File: src/rtl/fe_pc_gen_if.sv
// Fetch front-end bundle: branch redirect in, instruction memory handshake, decoded-side outputs.
// master = fe_pc_gen, slave = branch unit / instruction memory / decode environment.
interface fe_pc_gen_if;
    logic        do_jump;
    logic [63:0] jump_pc;
    logic        stall;
    logic        imem_req;
    logic [63:0] imem_addr;
    logic        imem_ack;
    logic [63:0] imem_data;
    logic [1:0]  imem_len;
    logic [63:0] ir;
    logic [63:0] pc;
    logic [63:0] next_pc;
    logic        ir_valid;
    logic        fe_busy;

    modport master (
        input  do_jump, jump_pc, stall, imem_ack, imem_data, imem_len,
        output imem_req, imem_addr, ir, pc, next_pc, ir_valid, fe_busy
    );

    modport slave (
        output do_jump, jump_pc, stall, imem_ack, imem_data, imem_len,
        input  imem_req, imem_addr, ir, pc, next_pc, ir_valid, fe_busy
    );
endinterface

File: src/rtl/fe_pc_gen.sv
// PC generator with single-outstanding imem fetch; ir valid the edge after ack, next request one edge later.
// stall holds a valid ir and blocks new requests; do_jump always flushes and kills any in-flight fetch.
module fe_pc_gen #(
    parameter logic [63:0] RESET_PC = 64'h0
) (
    input  logic          clk,
    input  logic          rst_n,
    fe_pc_gen_if.master   fe
);

    typedef enum logic [1:0] {IDLE, REQ, WAIT, KILL} state_t;

    state_t      state_q,     state_d;
    logic [63:0] fetch_pc_q,  fetch_pc_d;
    logic        imem_req_q,  imem_req_d;
    logic [63:0] imem_addr_q, imem_addr_d;
    logic [63:0] ir_q,        ir_d;
    logic [63:0] pc_q,        pc_d;
    logic [63:0] next_pc_q,   next_pc_d;
    logic        ir_valid_q,  ir_valid_d;

    logic [3:0]  ilen_bytes;
    logic [63:0] seq_pc;
    logic        slot_free;

    always_comb begin
        case (fe.imem_len)
            2'b00:   ilen_bytes = 4'd2;
            2'b01:   ilen_bytes = 4'd4;
            default: ilen_bytes = 4'd8;
        endcase
    end

    // Wraps modulo 2^64 by construction.
    assign seq_pc    = fetch_pc_q + {60'd0, ilen_bytes};
    assign slot_free = !ir_valid_q || !fe.stall;

    always_comb begin
        state_d     = state_q;
        fetch_pc_d  = fetch_pc_q;
        imem_req_d  = imem_req_q;
        imem_addr_d = imem_addr_q;
        ir_d        = ir_q;
        pc_d        = pc_q;
        next_pc_d   = next_pc_q;
        // A held instruction stays only while decode stalls; otherwise it is consumed.
        ir_valid_d  = ir_valid_q && fe.stall;

        case (state_q)
            IDLE: state_d = REQ;
            REQ: begin
                if (!fe.do_jump && slot_free) begin
                    imem_req_d  = 1'b1;
                    imem_addr_d = fetch_pc_q;
                    state_d     = WAIT;
                end
            end
            WAIT: begin
                if (fe.do_jump) begin
                    if (fe.imem_ack) begin
                        imem_req_d = 1'b0;
                        state_d    = REQ;
                    end else begin
                        state_d    = KILL;
                    end
                end else if (fe.imem_ack) begin
                    ir_d       = fe.imem_data;
                    pc_d       = fetch_pc_q;
                    next_pc_d  = seq_pc;
                    ir_valid_d = 1'b1;
                    fetch_pc_d = seq_pc;
                    imem_req_d = 1'b0;
                    state_d    = REQ;
                end
            end
            KILL: begin
                // Stale response is swallowed; the request must stay up until memory answers it.
                if (fe.imem_ack) begin
                    imem_req_d = 1'b0;
                    state_d    = REQ;
                end
            end
            default: state_d = REQ;
        endcase

        if (fe.do_jump) begin
            fetch_pc_d = {fe.jump_pc[63:1], 1'b0};
            ir_valid_d = 1'b0;
        end
    end

    always_ff @(posedge clk or negedge rst_n) begin
        if (!rst_n) begin
            state_q     <= REQ;
            fetch_pc_q  <= {RESET_PC[63:1], 1'b0};
            imem_req_q  <= 1'b0;
            imem_addr_q <= 64'd0;
            ir_q        <= 64'd0;
            pc_q        <= 64'd0;
            next_pc_q   <= 64'd0;
            ir_valid_q  <= 1'b0;
        end else begin
            state_q     <= state_d;
            fetch_pc_q  <= fetch_pc_d;
            imem_req_q  <= imem_req_d;
            imem_addr_q <= imem_addr_d;
            ir_q        <= ir_d;
            pc_q        <= pc_d;
            next_pc_q   <= next_pc_d;
            ir_valid_q  <= ir_valid_d;
        end
    end

    assign fe.imem_req  = imem_req_q;
    assign fe.imem_addr = imem_addr_q;
    assign fe.ir        = ir_q;
    assign fe.pc        = pc_q;
    assign fe.next_pc   = next_pc_q;
    assign fe.ir_valid  = ir_valid_q;
    assign fe.fe_busy   = (state_q != IDLE);

endmodule

File: src/flat_wrapper.sv
// flat-port wrapper written by rule: the top's interface ports become plain ports
module fe_pc_gen_flat 
#(
    parameter logic [63:0] RESET_PC = 64'h0
)
  (clk, rst_n, fe_do_jump, fe_jump_pc, fe_stall, fe_imem_ack, fe_imem_data, fe_imem_len, fe_imem_req, fe_imem_addr, fe_ir, fe_pc, fe_next_pc, fe_ir_valid, fe_fe_busy);
  fe_pc_gen_if fe_i ();
  input  logic clk;
  input  logic rst_n;
  input wire logic [$bits(fe_i.do_jump)-1:0] fe_do_jump;
  input wire logic [$bits(fe_i.jump_pc)-1:0] fe_jump_pc;
  input wire logic [$bits(fe_i.stall)-1:0] fe_stall;
  input wire logic [$bits(fe_i.imem_ack)-1:0] fe_imem_ack;
  input wire logic [$bits(fe_i.imem_data)-1:0] fe_imem_data;
  input wire logic [$bits(fe_i.imem_len)-1:0] fe_imem_len;
  output wire logic [$bits(fe_i.imem_req)-1:0] fe_imem_req;
  output wire logic [$bits(fe_i.imem_addr)-1:0] fe_imem_addr;
  output wire logic [$bits(fe_i.ir)-1:0] fe_ir;
  output wire logic [$bits(fe_i.pc)-1:0] fe_pc;
  output wire logic [$bits(fe_i.next_pc)-1:0] fe_next_pc;
  output wire logic [$bits(fe_i.ir_valid)-1:0] fe_ir_valid;
  output wire logic [$bits(fe_i.fe_busy)-1:0] fe_fe_busy;
  assign fe_i.do_jump = fe_do_jump;
  assign fe_i.jump_pc = fe_jump_pc;
  assign fe_i.stall = fe_stall;
  assign fe_i.imem_ack = fe_imem_ack;
  assign fe_i.imem_data = fe_imem_data;
  assign fe_i.imem_len = fe_imem_len;
  assign fe_imem_req = fe_i.imem_req;
  assign fe_imem_addr = fe_i.imem_addr;
  assign fe_ir = fe_i.ir;
  assign fe_pc = fe_i.pc;
  assign fe_next_pc = fe_i.next_pc;
  assign fe_ir_valid = fe_i.ir_valid;
  assign fe_fe_busy = fe_i.fe_busy;
  fe_pc_gen #(.RESET_PC(RESET_PC)) u_core (.clk(clk), .rst_n(rst_n), .fe(fe_i));
endmodule
File: config.mk
export PLATFORM = asap7
export DESIGN_NAME = fe_pc_gen_flat
export DESIGN_NICKNAME = d
export VERILOG_FILES = /design/src/rtl/fe_pc_gen_if.sv /design/src/rtl/fe_pc_gen.sv /design/src/flat_wrapper.sv
export SDC_FILE = /design/constraint.sdc
export NUM_CORES = 1
export LEC_CHECK = 0
export BUFFER_PORTS_ARGS = -buffer_cell BUFx2_ASAP7_75t_R
export CAP_MARGIN = 40
export CORE_MARGIN = 1
export CORE_UTILIZATION = 45
export CORNER = TC
export CTS_CLUSTER_DIAMETER = 40
export DETAILED_ROUTE_END_ITERATION = 10
export GPL_TIMING_DRIVEN = 0
export PLACE_DENSITY_LB_ADDON = 0.1
export SLEW_MARGIN = 10
export SYNTH_ARGS = -nofsm -noshare
export SYNTH_HDL_FRONTEND = slang
export SYNTH_SLANG_ARGS = --single-unit
File: constraint.sdc
# times in ps, capacitances in fF
create_clock -name clk -period 650 [get_ports clk]
set_clock_uncertainty 15 [all_clocks]
set_input_delay 65 -clock clk [delete_from_list [all_inputs] [get_ports clk]]
set_output_delay 65 -clock clk [all_outputs]
set_load 2 [all_outputs]
==> results of run 1 <==
final timing paths:
path,startpoint,to,slack (ps),cells after the start
hold reg to reg,u_core.fe.next_pc[49]$_DFFE_PN0P_,u_core.fe.next_pc[49]$_DFFE_PN0P_,42,1
hold / removal,fe_jump_pc[25],u_core.fetch_pc_q[25]$_DFFE_PN0P_,3,3
max in group asynchronous,rst_n,u_core.fe.next_pc[61]$_DFFE_PN0P_,364,8
setup reg to reg,u_core.fetch_pc_q[1]$_DFFE_PN0P_,u_core.fetch_pc_q[62]$_DFFE_PN0P_,99,11
setup / recovery,u_core.fetch_pc_q[1]$_DFFE_PN0P_,u_core.fetch_pc_q[62]$_DFFE_PN0P_,99,11
min in group asynchronous,rst_n,u_core.fe.ir[47]$_DFFE_PN0P_,17,5
area by class of cell:
class	instances	area, um^2	area share (%)
timing repair buffer	553	41.9	14.0
clock buffer	29	7.09	2.37
buffer	120	8.81	2.94
inverter	310	13.6	4.53
sequential	320	121	40.5
multi-input combinational	872	87.2	29.1
tie	323	14.1	4.72
clock inverter	3	0.467	0.156
tap	166	4.84	1.62
state kept, by name, indices dropped and copies added (netlist names):
register,flops
u_core.fe.pc,63
u_core.fe.imem_req,1
u_core.state_q,2
u_core.fe.ir_valid,1
u_core.fetch_pc_q,63
u_core.fe.next_pc,63
u_core.fe.imem_addr,63
u_core.fe.ir,64
worst max-delay path: stages, from the launching register on:
cell and delay (ps):
DFFASRHQNx1 69, AO21x1 40, NOR2x1 23, FAx1 37
OR3x1 50, OR4x1 42, BUFx3 29, OR2x2 32
OR5x1 70, OR4x1 57, OA211x2 38, AO221x1 31
power by group:
part	switching (mW)	internal [mW]	leakage, nW
logic	0.557	0.525	135
registers	0.104	0.890	55.6
clock network	0.212	0.230	11.5
synth_stat cells, types with 10 or more instances:
cell type	n	area, um^2
NAND2x1	102	8.92
OR4x1	47	4.80
OR5x1	17	1.98
BUFx2	118	8.60
OR3x1	44	3.85
AND2x2	46	4.02
AO221x1	19	2.77
OA211x2	10	1.17
OAI21x1	19	2.22
XNOR2x2	27	4.33
INVx1	310	13.6
OR2x2	21	1.84
DFFASRHQNx1	320	121
NOR2x1	22	1.92
AO21x1	207	18.1
OA21x2	132	13.5
AND3x1	91	7.96
AOI21x1	12	1.40
XOR2x2	15	2.41
AO22x1	19	2.49
layout by cell type, fill, tap and decap left out, types with 5 or more instances in the layout:
cell type,n
AND2x2,46
AND3x1,91
AO21x1,207
AO221x1,19
AO22x1,19
AOI211x1,5
AOI21x1,12
BUFx16f,16
BUFx2,670
BUFx8,7
DFFASRHQNx1,320
INVx1,310
NAND2x1,102
NOR2x1,22
OA211x2,10
OA21x2,132
OAI21x1,19
OR2x2,21
OR3x1,44
OR4x1,47
OR5x1,17
TIEHIx1,320
XNOR2x2,27
XOR2x2,15
metal layers:
metal | GRT usage, % | routed length (um) | vias to the layer above
M1 | - | - | 6728
M2 | 32.8 | 2540 | 10700
M3 | 28.3 | 3490 | 1716
M4 | 4.21 | 947 | 287
M5 | 3.15 | 256 | 2
M6 | 0 | 0 | 0
M7 | 0 | 0 | -
per-stage QoR:
step                std cells  hold slack [ps]  setup slack (ps)  utilization [%]
global placement         2499             41.8              -256             54.9
detailed placement       2503             42.9              93.1             55.2
global route             2696            0.241              91.2             59.0
finish                   2696             2.80              99.2             59.0
floorplan                1945             23.3               158                -
CTS                      2688            0.299               105             58.9
cell families (layout without fill, tap and decap cells):
kind of cell	after synthesis	count (layout)	share of synthesized area, %
fa+ha+maj	1	1	0.0884
compound gates	433	433	19.1
xor+xnor	42	42	2.92
flops	320	320	52.5
buf+inv	430	1015	9.68
other cells	2	323	0.0379
simple gates	396	396	15.7
repair_timing:
item	4_1_cts	5_1_grt
hold buffers	153	8
setup buffers	0	0
resized for setup	0	0
endpoints found under the hold margin	202	8
==> reports/results.txt, run 1 <==
Root Buffer: BUFx8
RSZ-0062 raised after global routing: false
maximum buffer depth of the clock tree: 3
FMAX: 1820 MHz
CP endpoint kind: register
status: complete, no violations
Initial Util: 45.6%
Worst setup SP type: register
DRC: 0
worst skew pair latency: 94 ps
total of max-cap violations: 0
share of synthesized flip-flops with an asynchronous set or reset: 100%
ratio of cells with drive above 1 in the final layout: 37.9%
WS Path Type: reg -> reg
nets@finish: 2655
number of diodes: 0
Reg clk slew, reported paths: 18 ps
total gr overflow: 0
relative slew slack: 23.0%
die footprint: 608 um^2
Die Wd: 24.7 um
period utilisation layout: 84.7%
worst slew pin tran: 246 ps
vias in the first global route: 17000
GPL Wtd Cong: 0.636
YS warnings: 1
power density over the cells: 8410 mW/mm^2
Max VDD drop: 4.18 mV
Arr. time, crit path: 617 ps
Yosys reg bits: 320
cts bufs inserted: 19
Finished Cell Area: 299 um^2
Mapped Area: 231 um^2
Placement Cell Area: 280 um^2
TritonCTS clock tree: built
num ports: 394
Avg Cell Area, Syn: 0.142 um^2
Fin Setup TNS: 0 ps
minimum clock period: 551 ps
Final setup viols: 0
core area: 507 um^2
sequential fraction of the synthesis area: 52.5%
H-tree depth: 1
IO buf count: 388
Antenna Violating Nets Remaining: 0
worst hold path type: in -> reg
first-pass GRT wire length: 10400 um
Post-synth top flop: DFFASRHQNx1
row count: 83
vias per cell: 7.22
Cells after Synth: 1624
Die H: 24.7 um
CTS Sinks: 320
Final Hold Vio Count: 0
wire per inst: 2.68 um
iteration count of the initial detailed-routing pass: 5
data required time of the worst path: 716 ps
final HPWL from detailed placement: 5480 um
leak pwr: 202 nW
Fillers: 2724
routed wire length: 7240 um
pins over their slew limit: 0
Overall Power: 2.52 mW
Area Overhead vs Synth: 29.6%
GRT Util Overall: 13.9%
Detailed Route Iter0 Violations: 520
CP max FO: 8
largest net degree at the start of global routing: 88
DR vias: 19500
Unique masters post-synth: 33
Power figures use the tool's default switching activity.
==> run 2, diff against run 1 <==
- clock period: 650 -> 520 ps (I/O delays scaled with it)
==> run 2 against run 1 <==
Net effect:
- flip-flop and latch count did not move
- register-to-register slack worse by 93 ps
- clock-buffer cell count unchanged
- global-route usage grew 0.28 points
- worst hold slack worse by 0.53 ps
- clock power is 25% higher
- setup slack got worse by 93 ps
- critical path type unchanged
==> reports/results.txt, run 2 (synthesis gave the netlist of run 1 again) <==
row count: 83 (unchanged)
DRC: 0 (unchanged)
post-layout util: 60.8% (+1.8 points)
worst skew pair latency: 95 ps (about the same)
H-tree depth: 1 (unchanged)
routed wire length: 7390 um (+2.1%)
Initial Util: 45.6% (unchanged)
Die H: 24.7 um (unchanged)
total gr overflow: 0 (unchanged)
dpl ws: -23.9 ps (-117 ps)
Fin Setup TNS: 0 ps (unchanged)
Max VDD drop: 5.25 mV (+26%)
IO buf count: 388 (unchanged)
total of max-cap violations: 0 (unchanged)
commonest non-fill, non-tap cells in the layout: BUFx2 (786), DFFASRHQNx1 (320), TIEHIx1 (320)
vias in the first global route: 17600 (+4.0%)
Arr. time, crit path: 580 ps (-37 ps)
final worst slack: 5.83 ps (-93.4 ps)
data required time of the worst path: 586 ps (-130 ps)
maximum buffer depth of the clock tree: 3 (unchanged)
minimum clock period: 514 ps (-36.6 ps)
final HPWL from detailed placement: 5480 um (unchanged)
DR vias: 20100 (+3.1%)
nets@finish: 2777 (+4.6%)
Finished Cell Area: 308 um^2 (+3.0%)
register area: 121 um^2 (unchanged)
period utilisation layout: 98.9% (+14 points)
core area: 507 um^2 (unchanged)
Worst R2R Path Depth: 11 (unchanged)
iteration count of the initial detailed-routing pass: 4 (-1)
TritonCTS clock tree: built
worst path cell trace: AO21x2 -> NOR2x1 -> FAx1 -> OR3x1 -> OR4x1 -> BUFx3 -> OR2x2 -> OR5x2 -> OR4x1 -> OA211x2 -> AO221x1
cts bufs inserted: 19 (unchanged)
r2r startpoint: u_core.fetch_pc_q[1]$_DFFE_PN0P_
leak pwr: 212 nW (+4.5%)
critical path depth: 11 (unchanged)
crit-path max cell delay: 67 ps (-3 ps)
Antenna Violating Nets Remaining: 0 (unchanged)
max FFs per register: 64 (unchanged)
RSZ-0062 raised after global routing: false
FMAX: 1940 MHz (+7.1%)
largest net degree at the start of global routing: 88 (unchanged)
CP max FO: 8 (unchanged)
pins over their slew limit: 0 (unchanged)
most frequent CP cell: OR4x1
Top delay family on crit path: simple AND/OR/NAND/NOR gates
Area Overhead vs Synth: 33.5%
die footprint: 608 um^2 (unchanged)
ratio of cells with drive above 1 in the final layout: 40.8% (+2.9 points)
end of the critical path: u_core.fetch_pc_q[62]$_DFFE_PN0P_
worst hold path type: in -> reg
CTS Sinks: 320 (unchanged)
Reg clk slew, reported paths: 18 ps (about the same)
Placement Cell Area: 280 um^2 (unchanged)
GPL Wtd Cong: 0.636 (unchanged)
status: complete, no violations
vias per cell: 7.13 (-1.4%)
relative slew slack: 32.7% (+9.7 points)
power density over the cells: 10300 mW/mm^2 (+22%)
Final Hold Vio Count: 0 (unchanged)
wire per inst: 2.62 um (-2.3%)
WS Path Type: reg -> reg
first-pass GRT wire length: 10700 um (+2.3%)
commonest non-fill, non-tap cell in the layout: BUFx2
num ports: 394 (unchanged)
CP endpoint kind: register
Worst R2R Setup Slack: 6 ps (-93 ps)
GRT Util Overall: 14.2% (+0.28 points)
Root Buffer: BUFx8
Detailed Route Iter0 Violations: 545 (+4.8%)
worst slew pin tran: 215 ps (-31.0 ps)
number of diodes: 0 (unchanged)
Worst path slowest cell: OR5x2
capturing point of the worst reg2reg path: u_core.fetch_pc_q[62]$_DFFE_PN0P_
CP startpoint: u_core.fetch_pc_q[1]$_DFFE_PN0P_
Multi-input gate area: 87.2 um^2 (about the same)
Worst setup SP type: register
CP bufs+invs: 1 (unchanged)
Overall Power: 3.17 mW (+26%)
Die Wd: 24.7 um (unchanged)
Fillers: 2709 (-0.55%)
Hold Crit Depth: 4 (+1)
Final setup viols: 0 (unchanged)
-- run 2: final cells by class --
type / count / area share, %
buffer: 120 / 2.86
multi-input combinational: 872 / 28.3
sequential: 320 / 39.3
clock buffer: 29 / 2.30
timing repair buffer: 675 / 16.5
tap: 166 / 1.57
tie: 323 / 4.58
clock inverter: 3 / 0.151
inverter: 310 / 4.40
-- run 2: through the flow --
stage                     std cells  hold slack [ps]
final                          2818             2.27
after global routing           2818            0.192
after CTS                      2803            0.235
after detailed placement       2503             33.2
after global placement         2499             41.8
after floorplan                1945             10.3
-- run 2: worst min-delay path by stage --
stage,startpoint,to,slack (ps)
3_3_place_gp,u_core.fe.next_pc[19]$_DFFE_PN0P_,u_core.fe.next_pc[19]$_DFFE_PN0P_,42
6_report,fe_jump_pc[45],u_core.fetch_pc_q[45]$_DFFE_PN0P_,2
2_1_floorplan,rst_n,u_core.state_q[0]$_DFFE_PN1P_,10
4_1_cts,fe_jump_pc[49],u_core.fetch_pc_q[49]$_DFFE_PN0P_,0.2
3_5_place_dp,rst_n,u_core.fe.ir[47]$_DFFE_PN0P_,33
5_1_grt,fe_jump_pc[45],u_core.fetch_pc_q[45]$_DFFE_PN0P_,0.2
-- run 2: where the power goes --
part	leakage [nW]	switching (mW)	total (mW)	internal, mW
Sequential	55.6	0.130	1.24	1.11
Clock	11.5	0.265	0.552	0.287
Combinational	144	0.705	1.37	0.669
Total	212	1.10	3.17	2.07
-- run 2: metal layers --
| metal | track usage, % | share of wire [%] | wire length (um) | vias to the layer above |
|---|---|---|---|---|
| M2 | 33.3 | 35 | 2570 | 11000 |
| M1 | - | - | - | 6972 |
| M3 | 29.3 | 49 | 3590 | 1791 |
| M4 | 4.06 | 13 | 961 | 276 |
| M7 | 0 | 0 | 0 | - |
| M5 | 3.16 | 3.6 | 265 | 4 |
| M6 | 0 | 0 | 0 | 0 |
-- run 2: worst min-delay path: cells and delay by family --
family,cells,cell delay (ps)
buffers and inverters,2,33
AOI/OAI and AO/OA,2,38
-- run 2: repair_timing --
action | in CTS | in global routing
setup buffers | 2 | 4
resized for setup | 2 | 0
hold endpoints to repair | 205 | 11
setup endpoints to repair | 3 | 2
pin swaps | 1 | 3
hold buffers | 266 | 11
==> run 3, diff against run 2 <==
- CORE_MARGIN: 1 -> not set
- CORE_UTILIZATION: 45 -> 56
==> run 3 against run 2 <==
Net effect:
- clock-buffer cell count is 38 higher
- critical endpoint unchanged
- core utilization is 17 points higher
- non-clock buffer count is 47 higher
- via count is 3.3% higher
- clock power is 15% higher
- worst hold slack better by 4.1 ps
- maximum frequency is 0.67% lower
- setup slack worse by 3.5 ps
- final cell count is 2.3% higher
- die area is 18% lower
- sequential power hardly changed
- flip-flop and latch count stayed put
==> reports/results.txt, run 3 (synthesis gave the netlist of run 1 again) <==
Die Wd: 22.3 um (-9.5%)
wire per inst: 2.52 um (-3.9%)
RSZ-0062 raised after global routing: false
final HPWL from detailed placement: 5110 um (-6.7%)
commonest non-fill, non-tap cell in the layout: BUFx2
pins over their slew limit: 0 (unchanged)
Fin Hold WS: 6.38 ps (+4.11 ps)
post-layout util: 77.6% (+17 points)
Root Buffer: BUFx4
Overall Power: 3.27 mW (+3.3%)
Worst path slowest cell: DFFASRHQNx1
power density over the cells: 10400 mW/mm^2 (+1.4%)
Final Hold Vio Count: 0 (unchanged)
first-pass GRT wire length: 10700 um (about the same)
Top delay family on crit path: simple AND/OR/NAND/NOR gates
iteration count of the initial detailed-routing pass: 4 (unchanged)
IO buf count: 388 (unchanged)
most frequent CP cell: OR4x1
CP endpoint kind: register
Die H: 22.3 um (-9.5%)
worst hold path type: in -> reg
vias in the first global route: 18500 (+4.7%)
vias per cell: 7.19 (+0.97%)
ratio of cells with drive above 1 in the final layout: 42.6% (+1.8 points)
Worst setup SP type: register
critical path depth: 11 (unchanged)
routed length on M2: 2140 um (-17%)
row count: 74 (-11%)
CP max FO: 8 (unchanged)
maximum buffer depth of the clock tree: 3 (unchanged)
max FFs per register: 64 (unchanged)
dpl ws: -14.8 ps (+9.10 ps)
core area: 405 um^2 (-20%)
Finished Cell Area: 314 um^2 (+1.8%)
leak pwr: 217 nW (+2.5%)
DR vias: 20800 (+3.3%)
worst skew pair latency: 101 ps (+6 ps)
GRT Util Overall: 17.0% (+2.8 points)
nets@finish: 2844 (+2.4%)
M4 routed WL: 1220 um (+27%)
Worst R2R Path Depth: 11 (unchanged)
num ports: 394 (unchanged)
CTS Sinks: 320 (unchanged)
Arr. time, crit path: 594 ps (+14 ps)
routed wire length: 7270 um (-1.6%)
total gr overflow: 0 (unchanged)
TritonCTS clock tree: built
GPL Wtd Cong: 0.627 (-1.4%)
largest net degree at the start of global routing: 90 (+2.3%)
fin cells: 2884 (+2.3%)
commonest non-fill, non-tap cells in the layout: BUFx2 (843), DFFASRHQNx1 (320), TIEHIx1 (320)
Antenna Violating Nets Remaining: 0 (unchanged)
worst path cell trace: AO21x2 -> NOR2x1 -> FAx1 -> OR3x1 -> OR4x1 -> BUFx3 -> OR2x2 -> OR5x1 -> OR4x1 -> OA211x2 -> AO221x1
cts bufs inserted: 39 (+20)
Max VDD drop: 3.51 mV (-33%)
worst slew pin tran: 215 ps (-0.543 ps)
final worst slack: 2.36 ps (-3.47 ps)
relative slew slack: 32.9% (+0.17 points)
CP startpoint: u_core.fetch_pc_q[1]$_DFFE_PN0P_
r2r startpoint: u_core.fetch_pc_q[1]$_DFFE_PN0P_
DR WL M3: 3580 um (-0.25%)
number of diodes: 0 (unchanged)
WS Path Type: reg -> reg
data required time of the worst path: 596 ps (+10 ps)
total of max-cap violations: 0 (unchanged)
dpl cells: 2484 (-0.76%)
end of the critical path: u_core.fetch_pc_q[62]$_DFFE_PN0P_
Initial Util: 57.1% (+12 points)
Area Overhead vs Synth: 35.9%
Detailed Route Iter0 Violations: 592 (+8.6%)
Reg clk slew, reported paths: 16 ps (-2 ps)
Fin Setup TNS: 0 ps (unchanged)
DRC: 0 (unchanged)
capturing point of the worst reg2reg path: u_core.fetch_pc_q[62]$_DFFE_PN0P_
minimum clock period: 518 ps (+3.47 ps)
Placement Cell Area: 279 um^2 (-0.34%)
H-tree depth: 2 (+1)
CP bufs+invs: 1 (unchanged)
status: complete, no violations
period utilisation layout: 99.5% (+0.67 points)
Final setup viols: 0 (unchanged)
FMAX: 1930 MHz (-0.67%)
Worst R2R Setup Slack: 2 ps (-3 ps)
crit-path max cell delay: 71 ps (+4 ps)
die footprint: 498 um^2 (-18%)
Fillers: 1977 (-27%)
-- run 3: cell types whose count changed in the layout (fill, tap and decap cells not counted), moves of 2 or more --
cell     before  now
BUFx10        3    5
BUFx16f      16    0
BUFx2       786  843
INVx3         0    2
BUFx4         0    5
BUFx3         7    4
BUFx8         7   48
-- run 3: area by class of cell --
type / count / area [um^2] / area share (%)
Buffer: 120 / 8.81 / 2.81
Clock inverter: 2 / 0.146 / 0.0465
Timing Repair Buffer: 722 / 54.0 / 17.2
Inverter: 310 / 13.6 / 4.32
Tap cell: 148 / 4.32 / 1.38
Clock buffer: 67 / 10.4 / 3.31
Tie cell: 323 / 14.1 / 4.50
Multi-Input combinational cell: 872 / 87.2 / 27.8
Sequential cell: 320 / 121 / 38.7
-- run 3: per-layer routing --
| layer | GRT usage, % | part of all wire (%) |
|---|---|---|
| M6 | 0 | 0.014 |
| M2 | 37.7 | 29 |
| M7 | 0 | 0 |
| M3 | 35.0 | 49 |
| M5 | 4.76 | 4.5 |
| M4 | 6.35 | 17 |
-- run 3: tightest hold or removal path, cell delays in order --
cell,delay [ps]
BUFx2,15
BUFx2,17
BUFx2,17
AND3x1,14
AO21x1,18
-- run 3: power breakdown --
group / leakage [nW] / total (mW) / internal (mW) / switching (mW)
registers: 55.6 / 1.25 / 1.11 / 0.134
logic: 147 / 1.39 / 0.675 / 0.714
clock network: 14.0 / 0.637 / 0.376 / 0.261
-- run 3: worst min-delay path by stage --
stage,slack (ps),cells past startpoint,start,to
floorplan,10,0,rst_n,u_core.state_q[0]$_DFFE_PN1P_
CTS,0.2,5,fe_imem_data[41],u_core.fe.ir[41]$_DFFE_PN0P_
detailed placement,42,1,u_core.fe.next_pc[49]$_DFFE_PN0P_,u_core.fe.next_pc[49]$_DFFE_PN0P_
global route,-0.5,5,fe_jump_pc[44],u_core.fetch_pc_q[44]$_DFFE_PN0P_
global placement,42,1,u_core.fe.next_pc[49]$_DFFE_PN0P_,u_core.fe.next_pc[49]$_DFFE_PN0P_
finish,6,5,fe_imem_data[52],u_core.fe.ir[52]$_DFFE_PN0P_
-- run 3: timing repair --
action / 4_1_cts / 5_1_grt
hold buffers: 307 / 21
pin swaps: 2 / 0
setup buffers: 2 / 1
setup endpoints to repair: 2 / 2
endpoints found under the hold margin: 206 / 21
